<file path="src/rtl/mchan_pkg.sv">
// Shared mchan types: the per-tag transfer descriptor and the default sizing of the tag buffer.
package mchan_pkg;

   localparam int DESC_OPC_W     = 12;
   localparam int DESC_LEN_W     = 15;
   localparam int DESC_EXT_ADD_W = 3;
   localparam int DESC_TCDM_W    = 12;
   localparam int DESC_SID_W     = 2;
   localparam int DESC_TID_W     = 4;

   localparam int OPC_BUF_WIDTH = DESC_OPC_W + DESC_LEN_W + DESC_EXT_ADD_W + DESC_TCDM_W + DESC_SID_W;
   localparam int OPC_BUF_DEPTH = 2 ** DESC_TID_W;

   typedef struct packed {
      logic [DESC_OPC_W-1:0]     opc;
      logic [DESC_LEN_W-1:0]     len;
      logic [DESC_EXT_ADD_W-1:0] ext_add;
      logic [DESC_TCDM_W-1:0]    tcdm_add;
      logic [DESC_SID_W-1:0]     sid;
   } mchan_desc_t;

endpackage

</file>
<file path="src/rtl/tid_prio_enc.sv">
// Lowest-index free-tag finder: returns the first entry whose valid bit is clear (0 when none is free).
module tid_prio_enc #(
   parameter int TID_WIDTH = 4
) (
   input  logic [(2**TID_WIDTH)-1:0] i_valid,
   output logic [TID_WIDTH-1:0]      o_tid
);

   localparam int DEPTH = 2 ** TID_WIDTH;

   // Scanning downwards lets the lowest free index win the last assignment.
   always_comb begin
      o_tid = '0;
      for (int i = DEPTH - 1; i >= 0; i--) begin
         if (!i_valid[i]) begin
            o_tid = TID_WIDTH'(i);
         end
      end
   end

endmodule

</file>
<file path="src/rtl/ext_tid_tracker.sv">
// External transaction tag tracker: hands out free tags, stores each tag's descriptor and
// returns it, zero latency, when the response for that tag arrives.
module ext_tid_tracker
   import mchan_pkg::*;
#(
   parameter int EXT_TID_WIDTH   = 4,
   parameter int TCDM_OPC_WIDTH  = 12,
   parameter int TCDM_ADD_WIDTH  = 12,
   parameter int MCHAN_LEN_WIDTH = 15,
   parameter int TRANS_SID_WIDTH = 2,
   parameter int SWAP_OPC        = 1
) (
   input  logic                       clk_i,
   input  logic                       rst_ni,
   input  logic                       alloc_req_i,
   input  logic [TCDM_OPC_WIDTH-1:0]  opc_i,
   input  logic [MCHAN_LEN_WIDTH-1:0] len_i,
   input  logic [TCDM_ADD_WIDTH-1:0]  r_add_i,
   input  logic [2:0]                 add_i,
   input  logic [TRANS_SID_WIDTH-1:0] sid_i,
   output logic                       alloc_gnt_o,
   output logic [EXT_TID_WIDTH-1:0]   alloc_tid_o,
   input  logic                       rsp_valid_i,
   input  logic                       rsp_last_i,
   input  logic [EXT_TID_WIDTH-1:0]   rsp_tid_i,
   output logic [TCDM_OPC_WIDTH-1:0]  tcdm_opc_o,
   output logic [MCHAN_LEN_WIDTH-1:0] tcdm_len_o,
   output logic [TCDM_ADD_WIDTH-1:0]  tcdm_add_o,
   output logic [TRANS_SID_WIDTH-1:0] tcdm_sid_o,
   output logic [2:0]                 trans_rx_ext_add_o,
   output logic [2:0]                 trans_rx_tcdm_add_o,
   output logic                       rsp_err_o,
   input  logic                       flush_i,
   output logic                       full_o,
   output logic                       empty_o,
   output logic [EXT_TID_WIDTH:0]     outstanding_o
);

   localparam int DEPTH = 2 ** EXT_TID_WIDTH;
   localparam logic [EXT_TID_WIDTH:0] FULL_CNT = (EXT_TID_WIDTH + 1)'(DEPTH);
   localparam logic [TCDM_OPC_WIDTH-1:0] SWAP_MASK = (SWAP_OPC != 0) ? TCDM_OPC_WIDTH'(1) : '0;

   logic [DEPTH-1:0]         r_valid;
   mchan_desc_t              r_buf [DEPTH];
   logic [EXT_TID_WIDTH:0]   r_outstanding;

   logic [EXT_TID_WIDTH-1:0] w_free_tid;
   logic                     w_grant;
   logic                     w_retire;
   logic                     w_tid_live;
   mchan_desc_t              w_new;
   mchan_desc_t              w_rd;

   tid_prio_enc #(
      .TID_WIDTH (EXT_TID_WIDTH)
   ) u_prio_enc (
      .i_valid (r_valid),
      .o_tid   (w_free_tid)
   );

   assign full_o        = (r_outstanding == FULL_CNT);
   assign empty_o       = (r_outstanding == '0);
   assign outstanding_o = r_outstanding;
   assign alloc_tid_o   = w_free_tid;
   assign alloc_gnt_o   = alloc_req_i & ~full_o & ~flush_i;

   assign w_tid_live = r_valid[rsp_tid_i];
   assign rsp_err_o  = rsp_valid_i & ~w_tid_live;
   assign w_grant    = alloc_gnt_o;
   assign w_retire   = rsp_valid_i & rsp_last_i & w_tid_live & ~flush_i;

   always_comb begin
      w_new          = '0;
      w_new.opc      = DESC_OPC_W'(opc_i);
      w_new.len      = DESC_LEN_W'(len_i);
      w_new.ext_add  = DESC_EXT_ADD_W'(add_i);
      w_new.tcdm_add = DESC_TCDM_W'(r_add_i);
      w_new.sid      = DESC_SID_W'(sid_i);
   end

   assign w_rd                = r_buf[rsp_tid_i];
   assign tcdm_opc_o          = TCDM_OPC_WIDTH'(w_rd.opc) ^ SWAP_MASK;
   assign tcdm_len_o          = MCHAN_LEN_WIDTH'(w_rd.len);
   assign tcdm_add_o          = TCDM_ADD_WIDTH'(w_rd.tcdm_add);
   assign tcdm_sid_o          = TRANS_SID_WIDTH'(w_rd.sid);
   assign trans_rx_ext_add_o  = 3'(w_rd.ext_add);
   assign trans_rx_tcdm_add_o = tcdm_add_o[2:0];

   // Grant and retire never target the same entry: grant picks a free slot, retire a live one.
   always_ff @(posedge clk_i or negedge rst_ni) begin
      if (!rst_ni) begin
         r_valid       <= '0;
         r_outstanding <= '0;
      end else if (flush_i) begin
         r_valid       <= '0;
         r_outstanding <= '0;
      end else begin
         if (w_grant) begin
            r_valid[w_free_tid] <= 1'b1;
         end
         if (w_retire) begin
            r_valid[rsp_tid_i] <= 1'b0;
         end
         case ({w_grant, w_retire})
            2'b10:   r_outstanding <= r_outstanding + 1'b1;
            2'b01:   r_outstanding <= r_outstanding - 1'b1;
            default: r_outstanding <= r_outstanding;
         endcase
      end
   end

   // Payload survives a flush; only reset wipes it.
   always_ff @(posedge clk_i or negedge rst_ni) begin
      if (!rst_ni) begin
         for (int i = 0; i < DEPTH; i++) begin
            r_buf[i] <= '0;
         end
      end else if (w_grant) begin
         r_buf[w_free_tid] <= w_new;
      end
   end

endmodule

</file>
<file path="config.mk">
export PLATFORM = ihp-sg13g2
export DESIGN_NAME = ext_tid_tracker
export DESIGN_NICKNAME = d
export VERILOG_FILES = /design/src/rtl/mchan_pkg.sv /design/src/rtl/tid_prio_enc.sv /design/src/rtl/ext_tid_tracker.sv
export SDC_FILE = /design/constraint.sdc
export NUM_CORES = 1
export LEC_CHECK = 0
export ABC_AREA = 1
export BUFFER_PORTS_ARGS = -buffer_cell sg13g2_buf_2
export CAP_MARGIN = 10
export CORE_MARGIN = 20
export CORE_UTILIZATION = 44
export DETAILED_ROUTE_END_ITERATION = 12
export GPL_TIMING_DRIVEN = 0
export PLACE_DENSITY = 0.76
export SLEW_MARGIN = 20
export SYNTH_ARGS = -nofsm -noshare
export SYNTH_HDL_FRONTEND = slang
export SYNTH_HIERARCHICAL = 1
export SYNTH_SLANG_ARGS = --single-unit
export TNS_END_PERCENT = 30
</file>
<file path="constraint.sdc">
create_clock -name clk_i -period 1.9 [get_ports clk_i]
set_input_delay 0.475 -clock clk_i [delete_from_list [all_inputs] [get_ports clk_i]]
set_output_delay 0.475 -clock clk_i [all_outputs]
set_load 0.02 [all_outputs]
</file>
==> flow_summary.toml, run 1 <==
[global_routing]
grt_start_max_net_pins = 17
grt_overflow = 0
grt_pass1_wl_um = 288000
grt_antenna_before_repair = 0
track_usage = 0.163
grt_pass1_vias = 31000

[layout]
fin_util = 0.604
final_nets = 4167
final-seq-area_um2 = 35500
layout-drive-gt1-share = 0.219
multiInputGateArea_um2 = 19600
syn2layout_area_growth_pct = 35.6
instances_no_fill = 4117
diodes = 0
fillers = 5707

[sta]
worst_slew_pin_slew_ns = 0.373
setup_viol = 792
hold_viol = 0
worst_clock_skew_ns = 0.0148
fin_ws_ns = -0.598
finalCritPeriodShare = 1.31
drv_fanout = 1
fmax_ghz = 0.400
rsz0062_at_grt = "yes"
relSlewSlack = 0.851
drv_slew = 0
post-route-min-period_ns = 2.50

[clock_network]
clock_latency_ns = 0.36
cts_buffer_depth = 3
cts_hold_buf = 0
cts-root-buf = "buf_16"
htree_num_levels = 4
cts_buffers = 108
cts_tree = "done"
cts.sinks = 725
clk_transition_reported_paths_ns = 0.02

[logic_synthesis]
synthCells = 3282
ys_ff_latch = 725
synth_cell_types = 31
synth_area_per_cell_um2 = 17.7
synth_top_area_share = 0.613
ys_seq_area_frac = 0.613
syn_nets = 3336
yosys-top-cells-area = "dfrbpq_1, o21ai_1, nand2_1"
synth_area_leader_cell = "dfrbpq_1"
yosysWarnings = 4
syn-cell-area_um2 = 57900

[routing]
ant_nets = 0
wl_metal3_um = 90000
drc_errors = 0
metal4_length_um = 51900
drtIter0Drc = 5808
dr.pass1.iters = 5
vias = 35800
avgRoutedWirePerCell_um = 56.8
wl_metal2_um = 86800
via_per_inst = 8.70
routed_wl_um = 234000

[outcome]
violations = "max-fanout violations, negative setup slack"
status = "finished, violations left"

[floorplan]
die_w_um = 403
ios = 114
tapCellCount = 0
dieHeight_um = 403
std_cell_rows = 95
core-area_um2 = 130000
initial_core_util = 0.445
die_area_um2 = 162000

[run]
cap_violations = 0

[setup_path]
cp-start-kind = "input port"
cp_max_fo = 8
cp-end-kind = "output port"
arrival_ns = 2.02
crit_type = "input port to output port"
rr_worst_depth = 24
required_ns = 1.42

[placed_design]
io_buffers = 110
dp_cells = 3813
dp_hpwl_um = 140000
routabilityCongestion = 0.499

[power]
pwr_density_cell_nw_per_um2 = 480
p_leak_nw = 4070
irDropWorstVdd_v = 0.0127

[worst_hold_path]
whs_path_depth = 2
hold_path_class = "flip-flop to flip-flop"
## registers in the layout, summed over array words and instances, names as in the netlist
name,cells
outstanding_o,5
r_buf,704
r_valid,16
## area by class of cell
cell class,instances,area share
buffer,300,0.0664
timing repair buffer,737,0.160
multi-input combinational,2152,0.250
clock buffer,114,0.0655
sequential,725,0.452
inverter,89,0.00665
## repair_timing
item,CTS,global route
resized for setup,850,447
endpoints found under the setup margin,765,789
setup buffers,107,108
pin swaps,100,86
## Yosys cell counts (all sizes together)
master  count
a21oi     188
a221oi     10
a22oi     352
and3        1
buf       316
dfrbpq    725
inv        89
nand2     774
nand2b      7
nand3      17
nand3b      1
nand4       1
nor2       26
nor2b       9
nor3        5
nor4        2
o21ai     715
or4        43
xnor2       1
## worst max-delay path, stage by stage
cell and delay, ns:
buf_16 0.06, buf_16 0.07, nand2_1 0.12, inv_4 0.09, buf_4 0.13, buf_1 0.16
buf_4 0.20, a22oi_1 0.15, a21oi_1 0.20, or4_1 0.24, buf_8 0.12
## routing by layer
layer / vias up / track usage / part of all wire
Metal2: 16800 / 0.357 / 0.37
Metal5: - / 0.00800 / 0.022
Metal3: 4777 / 0.243 / 0.38
Metal1: 13800 / - / -
Metal4: 492 / 0.0580 / 0.22
## cell usage in the layout, fill, tap and decap left out, types with 5 or more instances in the layout
cell        n
nor2_2     15
inv_2       5
buf_2     176
inv_1      80
nand2_1   715
nand2_2    59
nor2b_1     5
a21oi_1   139
buf_4     108
a22oi_1   352
nand3_1    17
nor2_1     11
a221oi_1   10
o21ai_1   715
or4_1      43
buf_8     206
a21oi_2    49
buf_16    265
dfrbpq_1  721
buf_1     396
nor3_2      5
nand2b_1    7
## metrics by stage
step                area (um^2)  setup TNS [ns]  total power [mW]  hold WS, ns  worst slack, ns
finish                    78600         -245.70              37.7        0.287           -0.598
global route              78600         -267.96              38.0        0.298           -0.587
CTS                       74000          -39.86              36.8        0.287           -0.395
detailed placement        62000         -337.37              23.3        0.281            -1.52
global placement          59000        -5394.25              23.6        0.277            -7.61
floorplan                 58000          -0.231              22.4        0.268          -0.0771
## worst paths after layout
kind                       slack (ns)                endpoint              startpoint
max reg2reg                     -0.52  r_buf[131]$_DFFE_PN0P_   r_valid[14]$_DFF_PN0_
min                              0.29  r_buf[325]$_DFFE_PN0P_  r_buf[325]$_DFFE_PN0P_
max                             -0.60          tcdm_add_o[11]            rsp_tid_i[1]
max in group asynchronous       -0.19  r_buf[507]$_DFFE_PN0P_                  rst_ni
min reg2reg                      0.29  r_buf[325]$_DFFE_PN0P_  r_buf[325]$_DFFE_PN0P_
min in group asynchronous        0.72   r_buf[86]$_DFFE_PN0P_                  rst_ni
## kinds of logic after synthesis
kind of cell	after synthesis	synth area share
buffers and inverters	405	0.0556
AND/OR/NAND/NOR	886	0.121
XOR/XNOR	1	0.000251
flip-flops	725	0.613
AO/OA/AOI/OAI	1265	0.210
## where the power goes
group | switching (mW) | internal (mW)
clock network | 4.97 | 8.68
logic | 1.54 | 0.909
registers | 0.265 | 21.4
No activity file was read; power rests on OpenSTA's default activity.
==> inputs of run 2 (changes only) <==
- PLACE_DENSITY: 0.76 -> 0.75
- SYNTH_HIERARCHICAL: 1 -> not set
==> flow_summary.toml, run 2 <==
[logic_synthesis]
netlist_top_cells_count = "nand2_1, dfrbpq_1, o21ai_1, a22oi_1, nand3_1"
ys.flop_type = "dfrbpq_1"
synth_top_area_share = 0.556
ys_ff_latch = 725
yosysWarnings = 1
syn_nets = 3760
synth_area_leader_cell = "dfrbpq_1"
synth_cell_types = 31
ys_seq_area_frac = 0.556
synth_area_per_cell_um2 = 17.2
yosys-top-cells-area = "dfrbpq_1, nand2_1, a22oi_1"
synthCells = 3706
syn-cell-area_um2 = 63800
yosysMostFrequentCell = "nand2_1"

[clock_network]
clk_transition_reported_paths_ns = 0.02
cts_buffer_depth = 3
cts_tree = "done"
cts_buffers = 108
htree_num_levels = 4
cts.sinks = 725
cts_hold_buf = 0
cts-root-buf = "buf_16"
clock_latency_ns = 0.36

[global_routing]
grt_start_max_net_pins = 17
grt_pass1_vias = 33500
grt_overflow = 0
track_usage = 0.160
grt_pass1_wl_um = 310000
grt_antenna_before_repair = 1

[power]
p_clk_frac = 0.356
pwr_density_cell_nw_per_um2 = 452
p_leak_nw = 4620
intPower_mw = 31.3
netSwitchingFraction = 0.183
irDropWorstVdd_v = 0.00839
p_sw_mw = 7.04
fin_total_pwr_mw = 38.4
power.share.combinational = 0.081
pwr-share-seq = 0.563

[layout]
postLayoutCellArea_um2 = 84900
multiInputGateArea_um2 = 23200
diodes = 0
largest_register = "r_buf"
layout.cells.most_common = "nand2_1"
final_nets = 4609
layout_common_cells = "nand2_1, dfrbpq_1, buf_1"
largest_reg_flops = 704
final-seq-area_um2 = 35500
layout-drive-gt1-share = 0.250
fillers = 6504
syn2layout_area_growth_pct = 33.0

[sta]
drv_slew = 0
rsz0062_at_grt = "yes"
finalCritPeriodShare = 1.25
worst_clock_skew_ns = 0.0166
worst_slew_pin_slew_ns = 0.361
fin_tns_setup_ns = -107.63
post-route-min-period_ns = 2.38
relSlewSlack = 0.856
setup_viol = 703
drv_fanout = 1
fin_ws_ns = -0.477
hold_viol = 0
whs_ns = 0.288
fmax_ghz = 0.421

[floorplan]
die_area_um2 = 177000
initial_core_util = 0.444
ios = 114
tapCellCount = 0
std_cell_rows = 100
die_w_um = 421
dieHeight_um = 421
core-area_um2 = 144000

[setup_path]
cp_max_fo = 8
cp-start-kind = "input port"
required_ns = 1.42
arrival_ns = 1.90
crit_type = "input port to output port"
cp-end-kind = "output port"

[placed_design]
routabilityCongestion = 0.493
io_buffers = 66
dp_hpwl_um = 164000
dpl_cell_area_um2 = 68000
dp_worst_setup_slack_ns = -1.64

[routing]
drc_errors = 0
routed_wl_um = 251000
dr.pass1.iters = 6
drtIter0Drc = 5389
vias = 38900
avgRoutedWirePerCell_um = 55.2
via_per_inst = 8.54
ant_nets = 0

[outcome]
status = "finished, violations left"
violations = "max-fanout violations, negative setup slack"

[run]
cap_violations = 0

[worst_hold_path]
hold_path_class = "flip-flop to flip-flop"
[run 2: changes by cell type in the layout (fill, tap and decap cells not counted), moves of 10 or more]
cell / change
a21oi_2: +10
a221oi_1: -10
buf_1: +20
buf_16: +37
buf_2: -55
buf_4: +52
buf_8: +28
nand2_1: +190
nand2_2: +155
nand3_1: +184
nand4_1: +176
o21ai_1: -346
[run 2: worst paths after layout]
check / from / slack, ns / endpoint / cells past startpoint
max reg2reg: r_valid[13]$_DFF_PN0_ / -0.35 / r_buf[591]$_DFFE_PN0P_ / 20
max: rsp_tid_i[0] / -0.48 / tcdm_sid_o[1] / 10
min: r_buf[535]$_DFFE_PN0P_ / 0.29 / r_buf[535]$_DFFE_PN0P_ / 2
min reg2reg: r_buf[535]$_DFFE_PN0P_ / 0.29 / r_buf[535]$_DFFE_PN0P_ / 2
max in group asynchronous: rst_ni / 0.17 / r_buf[331]$_DFFE_PN0P_ / 6
min in group asynchronous: rst_ni / 1.00 / r_buf[443]$_DFFE_PN0P_ / 4
[run 2: cell families after synthesis]
kind of cell	count (synthesis)	share of synthesized area
flops	725	0.556
xor+xnor	1	0.000227
buf+inv	467	0.0886
simple gates	1587	0.212
compound gates	926	0.142
[run 2: repair_timing]
| item | 4_1_cts | 5_1_grt |
|---|---|---|
| cloned | 0 | 0 |
| endpoints found under the setup margin | 688 | 567 |
| setup buffers | 55 | 151 |
| pin swaps | 121 | 111 |
| gates resized for setup | 806 | 532 |
| hold endpoints to repair | 0 | 0 |
[run 2: critical path, stage by stage]
cell     delay (ns)
buf_16         0.06
buf_16         0.07
nor2_2         0.06
buf_8          0.11
buf_1          0.12
buf_1          0.32
a22oi_1        0.16
a21oi_1        0.18
or4_1          0.22
buf_8          0.11
[run 2: final cells by class]
type / count / share of cell area
inverter: 87 / 0.00624
clock buffer: 114 / 0.0606
buffer: 366 / 0.0861
sequential: 725 / 0.419
timing repair buffer: 753 / 0.155
multi-input combinational: 2514 / 0.273
[run 2: power by group through the flow]
stage | registers [mW] | logic, mW | clock network (mW)
after floorplan | 21.7 | 0.957 | 0
after global placement | 22.3 | 1.77 | 0
after detailed placement | 21.7 | 2.06 | 0
after CTS | 21.6 | 2.57 | 13.2
after global routing | 21.6 | 3.18 | 14.0
final | 21.6 | 3.10 | 13.7
[run 2: layer usage]
layer   track usage  wire length (um)
Metal3        0.252            100000
Metal2        0.349             94200
Metal4       0.0449             51700
Metal5      0.00485              5480
[run 2: stage by stage]
step,util,cells
2_1_floorplan,-,3706
3_3_place_gp,0.448,3772
3_5_place_dp,0.473,4257
4_1_cts,0.548,4421
5_1_grt,0.590,4559
6_report,0.590,4559
